`config.mk`:
```
export PLATFORM = ihp-sg13g2
export DESIGN_NAME = lsu_ctrl
export DESIGN_NICKNAME = d
export VERILOG_FILES = /design/src/rtl/lsu_ctrl_pkg.sv /design/src/rtl/lsu_ctrl_align.sv /design/src/rtl/lsu_ctrl.sv
export SDC_FILE = /design/constraint.sdc
export NUM_CORES = 1
export LEC_CHECK = 0
export ABC_AREA = 1
export BUFFER_PORTS_ARGS = -buffer_cell sg13g2_buf_2
export CELL_PAD_IN_SITES_DETAIL_PLACEMENT = 0
export CELL_PAD_IN_SITES_GLOBAL_PLACEMENT = 2
export CORE_MARGIN = 20
export CORE_UTILIZATION = 33
export DETAILED_ROUTE_END_ITERATION = 8
export GPL_TIMING_DRIVEN = 0
export PLACE_DENSITY = 0.85
export SYNTH_ARGS = -nofsm -noshare
export SYNTH_HDL_FRONTEND = slang
export SYNTH_SLANG_ARGS = --single-unit
```
`constraint.sdc`:
```
create_clock -name clk -period 1.5 [get_ports clk]
set_clock_uncertainty 0.15 [all_clocks]
set_input_delay 0.075 -clock clk [delete_from_list [all_inputs] [get_ports clk]]
set_output_delay 0.075 -clock clk [all_outputs]
set_load 0.02 [all_outputs]
```
`src/rtl/lsu_ctrl_pkg.sv`:
```
// Shared encodings for the load/store sequencer: access sizes, error causes, FSM states
// and the address-alignment helpers used by lsu_ctrl.
package lsu_ctrl_pkg;

  localparam logic [1:0] LsuSizeByte = 2'b00;
  localparam logic [1:0] LsuSizeHalf = 2'b01;
  localparam logic [1:0] LsuSizeWord = 2'b10;
  localparam logic [1:0] LsuSizeIll  = 2'b11;

  localparam logic [1:0] LsuErrNone     = 2'b00;
  localparam logic [1:0] LsuErrMisalign = 2'b01;
  localparam logic [1:0] LsuErrTimeout  = 2'b10;
  localparam logic [1:0] LsuErrIllsize  = 2'b11;

  typedef enum logic [2:0] {
    StIdle = 3'd0,
    StReq  = 3'd1,
    StResp = 3'd2,
    StDone = 3'd3,
    StErr  = 3'd4
  } lsu_state_e;

  function automatic logic is_misaligned(input logic [1:0] size, input logic [1:0] a);
    return ((size == LsuSizeHalf) && a[0]) || ((size == LsuSizeWord) && (a != 2'b00));
  endfunction

  // Clears the low address bits that would make the access straddle its natural boundary.
  function automatic logic [1:0] force_align(input logic [1:0] size, input logic [1:0] a);
    case (size)
      LsuSizeHalf: return {a[1], 1'b0};
      LsuSizeWord: return 2'b00;
      default:     return a;
    endcase
  endfunction

endpackage

```
`src/rtl/lsu_ctrl_align.sv`:
```
// Byte-lane steering for stores and shift/extend of load data; purely combinational.
module lsu_align
  import lsu_ctrl_pkg::*;
(
  input  logic [1:0]  size_i,
  input  logic        sign_i,
  input  logic [1:0]  a_i,
  input  logic [31:0] wdata_i,
  input  logic [31:0] rdata_i,
  output logic [3:0]  be_o,
  output logic [31:0] wdata_o,
  output logic [31:0] rdata_o
);

  logic [31:0] shifted;

  // sign_i == 1 selects zero-extension.
  always_comb begin
    shifted = rdata_i >> {a_i, 3'b000};
    case (size_i)
      LsuSizeByte: begin
        be_o    = 4'b0001 << a_i;
        wdata_o = {4{wdata_i[7:0]}};
        rdata_o = {{24{~sign_i & shifted[7]}}, shifted[7:0]};
      end
      LsuSizeHalf: begin
        be_o    = 4'b0011 << {a_i[1], 1'b0};
        wdata_o = {2{wdata_i[15:0]}};
        rdata_o = {{16{~sign_i & shifted[15]}}, shifted[15:0]};
      end
      default: begin
        be_o    = 4'b1111;
        wdata_o = wdata_i;
        rdata_o = shifted;
      end
    endcase
  end

endmodule

```
`src/rtl/lsu_ctrl.sv`:
```
// Load/store sequencer: one data-bus transaction per memory op, stalling the pipeline until done.
// Define LSU_MISALIGN_TRAP_EN to trap misaligned accesses instead of force-aligning them.
module lsu_ctrl
  import lsu_ctrl_pkg::*;
#(
  parameter int unsigned WORD_SIZE      = 32,
  parameter int unsigned TIMEOUT_CYCLES = 64,
  parameter int unsigned TO_W           = $clog2(TIMEOUT_CYCLES + 1)
) (
  input  logic                 clk,
  input  logic                 rst_n,
  input  logic                 req_valid,
  input  logic                 mem_read,
  input  logic                 mem_write,
  input  logic [1:0]           data_size,
  input  logic                 data_sign,
  input  logic [WORD_SIZE-1:0] addr,
  input  logic [WORD_SIZE-1:0] wdata,
  output logic                 stall,
  output logic [WORD_SIZE-1:0] load_data,
  output logic                 load_valid,
  output logic                 err,
  output logic [1:0]           err_cause,
  output logic                 bus_req,
  output logic                 bus_we,
  output logic [WORD_SIZE-1:0] bus_addr,
  output logic [3:0]           bus_be,
  output logic [WORD_SIZE-1:0] bus_wdata,
  input  logic                 bus_gnt,
  input  logic                 bus_rvalid,
  input  logic [WORD_SIZE-1:0] bus_rdata
);

  lsu_state_e state_q, state_d;

  logic [WORD_SIZE-1:0] addr_q, addr_d;
  logic [WORD_SIZE-1:0] wdata_q, wdata_d;
  logic [WORD_SIZE-1:0] load_data_q, load_data_d;
  logic [1:0]           size_q, size_d;
  logic [1:0]           cause_q, cause_d;
  logic                 sign_q, sign_d;
  logic                 we_q, we_d;
  logic [TO_W-1:0]      cnt_q, cnt_d;

  logic                 accept;
  logic                 timeout_go;
  logic [3:0]           align_be;
  logic [WORD_SIZE-1:0] align_wdata;
  logic [WORD_SIZE-1:0] align_rdata;

  assign accept = req_valid & (mem_read | mem_write);

  // Expire only when the current phase made no progress this cycle.
  assign timeout_go = (cnt_q >= TO_W'(TIMEOUT_CYCLES - 1)) &
                      (((state_q == StReq) & ~bus_gnt) | ((state_q == StResp) & ~bus_rvalid));

`ifdef LSU_MISALIGN_TRAP_EN
  logic misaligned;
  assign misaligned = is_misaligned(data_size, addr[1:0]);
`endif

  lsu_align u_align (
    .size_i  (size_q),
    .sign_i  (sign_q),
    .a_i     (addr_q[1:0]),
    .wdata_i (wdata_q),
    .rdata_i (bus_rdata),
    .be_o    (align_be),
    .wdata_o (align_wdata),
    .rdata_o (align_rdata)
  );

  always_ff @(posedge clk or negedge rst_n) begin
    if (!rst_n) begin
      state_q <= StIdle;
    end else begin
      state_q <= state_d;
    end
  end

  always_comb begin
    state_d = state_q;
    unique case (state_q)
      StIdle: begin
        if (accept) begin
          if (data_size == LsuSizeIll) begin
            state_d = StErr;
`ifdef LSU_MISALIGN_TRAP_EN
          end else if (misaligned) begin
            state_d = StErr;
`endif
          end else begin
            state_d = StReq;
          end
        end
      end
      StReq: begin
        if (bus_gnt)         state_d = StResp;
        else if (timeout_go) state_d = StErr;
      end
      StResp: begin
        if (bus_rvalid)      state_d = StDone;
        else if (timeout_go) state_d = StErr;
      end
      StDone:  state_d = StIdle;
      StErr:   state_d = StIdle;
      default: state_d = StIdle;
    endcase
  end

  always_ff @(posedge clk or negedge rst_n) begin
    if (!rst_n) begin
      addr_q      <= '0;
      wdata_q     <= '0;
      load_data_q <= '0;
      size_q      <= '0;
      cause_q     <= '0;
      sign_q      <= 1'b0;
      we_q        <= 1'b0;
      cnt_q       <= '0;
    end else begin
      addr_q      <= addr_d;
      wdata_q     <= wdata_d;
      load_data_q <= load_data_d;
      size_q      <= size_d;
      cause_q     <= cause_d;
      sign_q      <= sign_d;
      we_q        <= we_d;
      cnt_q       <= cnt_d;
    end
  end

  always_comb begin
    addr_d      = addr_q;
    wdata_d     = wdata_q;
    load_data_d = load_data_q;
    size_d      = size_q;
    cause_d     = cause_q;
    sign_d      = sign_q;
    we_d        = we_q;
    cnt_d       = cnt_q;
    unique case (state_q)
      StIdle: begin
        if (accept) begin
          addr_d  = addr;
`ifndef LSU_MISALIGN_TRAP_EN
          addr_d[1:0] = force_align(data_size, addr[1:0]);
`endif
          wdata_d = wdata;
          size_d  = data_size;
          sign_d  = data_sign;
          we_d    = mem_write;
          cnt_d   = '0;
          cause_d = LsuErrNone;
`ifdef LSU_MISALIGN_TRAP_EN
          if (misaligned) cause_d = LsuErrMisalign;
`endif
          if (data_size == LsuSizeIll) cause_d = LsuErrIllsize;
        end
      end
      StReq, StResp: begin
        cnt_d = cnt_q + TO_W'(1);
        if (timeout_go) cause_d = LsuErrTimeout;
        if ((state_q == StResp) && bus_rvalid) load_data_d = align_rdata;
      end
      default: ;
    endcase
  end

  // Bus fields are gated so the bus is quiet whenever no request is outstanding.
  always_comb begin
    bus_req    = (state_q == StReq);
    bus_we     = bus_req & we_q;
    bus_addr   = bus_req ? {addr_q[WORD_SIZE-1:2], 2'b00} : '0;
    bus_be     = bus_req ? align_be : 4'b0000;
    bus_wdata  = bus_req ? align_wdata : '0;
    load_valid = (state_q == StDone);
    err        = (state_q == StErr);
    err_cause  = err ? cause_q : 2'b00;
    load_data  = load_data_q;
    stall      = req_valid & ~load_valid & ~err;
  end

endmodule

```
==> flow_summary.ini <==
[sta]
drv_slew = 0
hold_slack_ns = 0.02447
period_share_pct = 95.11
worst_slew_pin_slew_ns = 0.2567
rsz0062_at_grt = true
setup_viol_count_final = 0
drv_fanout = 1
tns_ns = 0
min_period_ns = 1.427
max_slew_margin_pct = 89.76
hold_viol = 0
fmax_ghz = 0.7010

[finish]
fin_area_sq_mm = 0.01662
antennaDiodeCount = 0
final_common_cell = buf_2
area_growth_pct = 54.97
final_nets = 1139
drive_above_1_share_pct = 37.63
mostFrequentLayoutCells = 214 x buf_2, 107 x dfrbpq_1, 100 x dlygate4sd3_1
fin_cells = 1031
postLayoutCoreUtil_pct = 53.10

[synth]
synth_area_sq_mm = 0.01072
yosys_warnings = 1
synth_cell_types = 29
synth_seq_area_share_pct = 51.17
ys_seq_elements = 112
synth_top_flop_cell = dfrbpq_1
synth_cells = 625
syn_avg_cell_area_sq_um = 17.16

[worst_setup_path]
startpoint_type = flop
r2r_setup_slack_ns = 0.10
critPathMaxFanout = 8
endpoint_kind = output pin
worst-endpoint-arrival_ns = 1.20
rr_worst_depth = 10
cp.required_ns = 1.27
crit_type = flop to output pin
r2r-start = state_q[1]
worstReg2RegEnd = load_data[28]

[floorplanning]
design.die.area_sq_mm = 0.04851
die_x_microns = 220.3
tapCellCount = 0
core_area_sq_mm = 0.03130
ios = 213
fp-row-count = 46
die_h_microns = 220.3
start_util_pct = 34.26

[detailed_routing]
first_pass_iters = 4
routed_via_density = 5.592
drt_drc_violations_left = 0
detail-route-antenna-nets = 0
wl_per_cell_microns = 31.72
via_count = 5765
drt_iter0_markers = 220
wl_mm = 32.71

[flow_run]
max_cap_viol_count = 0

[worst_hold_path]
min_from = bus_rdata[21]
hold_path_class = primary input to flop
holdPathStages = 6
whs_endpoint = load_data[13]

[global_route]
globalRouteOverflowTotal = 0
grt_pass1_wl_mm = 47.40
grtUsagemetal3_pct = 14.84
antenna_found_initial = 0
grt_pass1_vias = 6197
grt_use_metal2_pct = 20.96
grt_max_degree = 17
top_usage_layer = Metal2
gr-usage-metal4_pct = 0.1188
track_usage_pct = 8.816

[clock_network]
worstSkewPairLatency_ns = 0.30
h-tree-depth = 4
clkSinkCount = 112
cts.clk_slew.worst_paths_ns = 0.03
numCtsBuffers = 17
cts_tree = done
clockBufferDepth = 2
root_buffer = buf_8

[power]
p_leak_nw = 1078
ir_drop_mv = 9.779
p_per_area_mw_per_mm2 = 961.4

[placed_design]
gp_congestion = 0.5890
portBuffers = 210
placed_cell_area_sq_mm = 0.01306
hpwl_mm = 24.91
dp.cells = 894

[run_status]
outcome = finished, violations left
violations = max-fanout violations
area by class of cell:
class,instances,area [sq um]
fill,1722,14680
sequential,112,5496
timing repair buffer,389,4719
multi-input combinational,429,4536
buffer,40,829.2
clock buffer,17,749.3
inverter,42,274.0
tie,2,14.52
synthesized netlist by cell type (4+ instances only):
cell        n  area [sq um]
dfrbpq_1  112          5487
nor2_1    110         798.3
mux2_1     62          1125
o21ai_1    46         417.3
nand2_1    41         297.6
nor2b_1    38         344.7
inv_1      34         185.1
a21oi_1    33         299.4
nor2_2     19         206.8
a22oi_1    15         162.7
nand3_1    15         136.1
buf_2      14         127.0
buf_8      13         306.6
nand2b_1   11         99.79
a221oi_1    9         130.6
nand2_2     9         97.98
buf_1       8         58.06
nand4_1     8         87.09
buf_4       5         72.58
inv_2       5         36.29
nor2b_2     5         63.50
nor3_1      4         36.29
critical path, stage by stage, from the launching register on:
cell      delay (ns)
dfrbpq_2        0.21
buf_8           0.09
buf_8           0.09
buf_16          0.08
buf_16          0.08
a221oi_1        0.18
nor2_2          0.08
buf_8           0.09
worst max path at each step:
stage	startpoint	endpoint	slack (ns)	cells after the start
after global routing	state_q[2]	bus_wdata[16]	-0.02	10
after global placement	rst_n	addr_q[6]	-0.49	1
after floorplan	state_q[1]	wdata_q[10]	0.37	6
after CTS	size_q[1]	bus_wdata[30]	-0.03	9
after detailed placement	state_q[1]	addr_q[31]	-0.43	8
final	size_q[1]	bus_wdata[30]	0.07	7
per-stage QoR:
step           setup slack, ns  power (mW)
2_1_floorplan           0.3668       10.04
3_3_place_gp           -0.4879       11.85
3_5_place_dp           -0.4333       12.13
4_1_cts               -0.03282       15.42
5_1_grt               -0.02099       16.78
6_report               0.07337       15.98
report_power, final:
| group | switching, mW | internal (mW) |
|---|---|---|
| clock network | 0.853 | 1.60 |
| registers | 0.504 | 6.04 |
| logic | 3.36 | 3.62 |
state kept, by name, summed over array words and instances (netlist names):
| signal | cells |
|---|---|
| addr_q | 32 |
| cause_q | 2 |
| cnt_q | 7 |
| load_data | 32 |
| sign_q | 1 |
| size_q | 2 |
| state_q | 3 |
| wdata_q | 32 |
| we_q | 1 |
per-layer routing:
metal	vias up	wire, microns	share of wire, %
Metal5	-	0	0
Metal2	2683	16810	51
Metal4	0	679	2.1
Metal1	2976	-	-
Metal3	106	15220	47
what timing repair did:
item                                    4_1_cts  5_1_grt
hold endpoints to repair                     99        0
gates resized for setup                      94       77
hold buffers                                100        0
setup buffers                                16        8
endpoints found under the setup margin      158      130
pin swaps                                     9       11
cell families after synthesis:
kind of cell / after synthesis / synth area share, %
other: 1 / 0.06769
multiplexers: 62 / 10.49
AO/OA/AOI/OAI: 103 / 9.420
AND/OR/NAND/NOR: 264 / 20.73
flip-flops: 112 / 51.17
buffers and inverters: 83 / 8.122
Power figures use the tool's default switching activity.
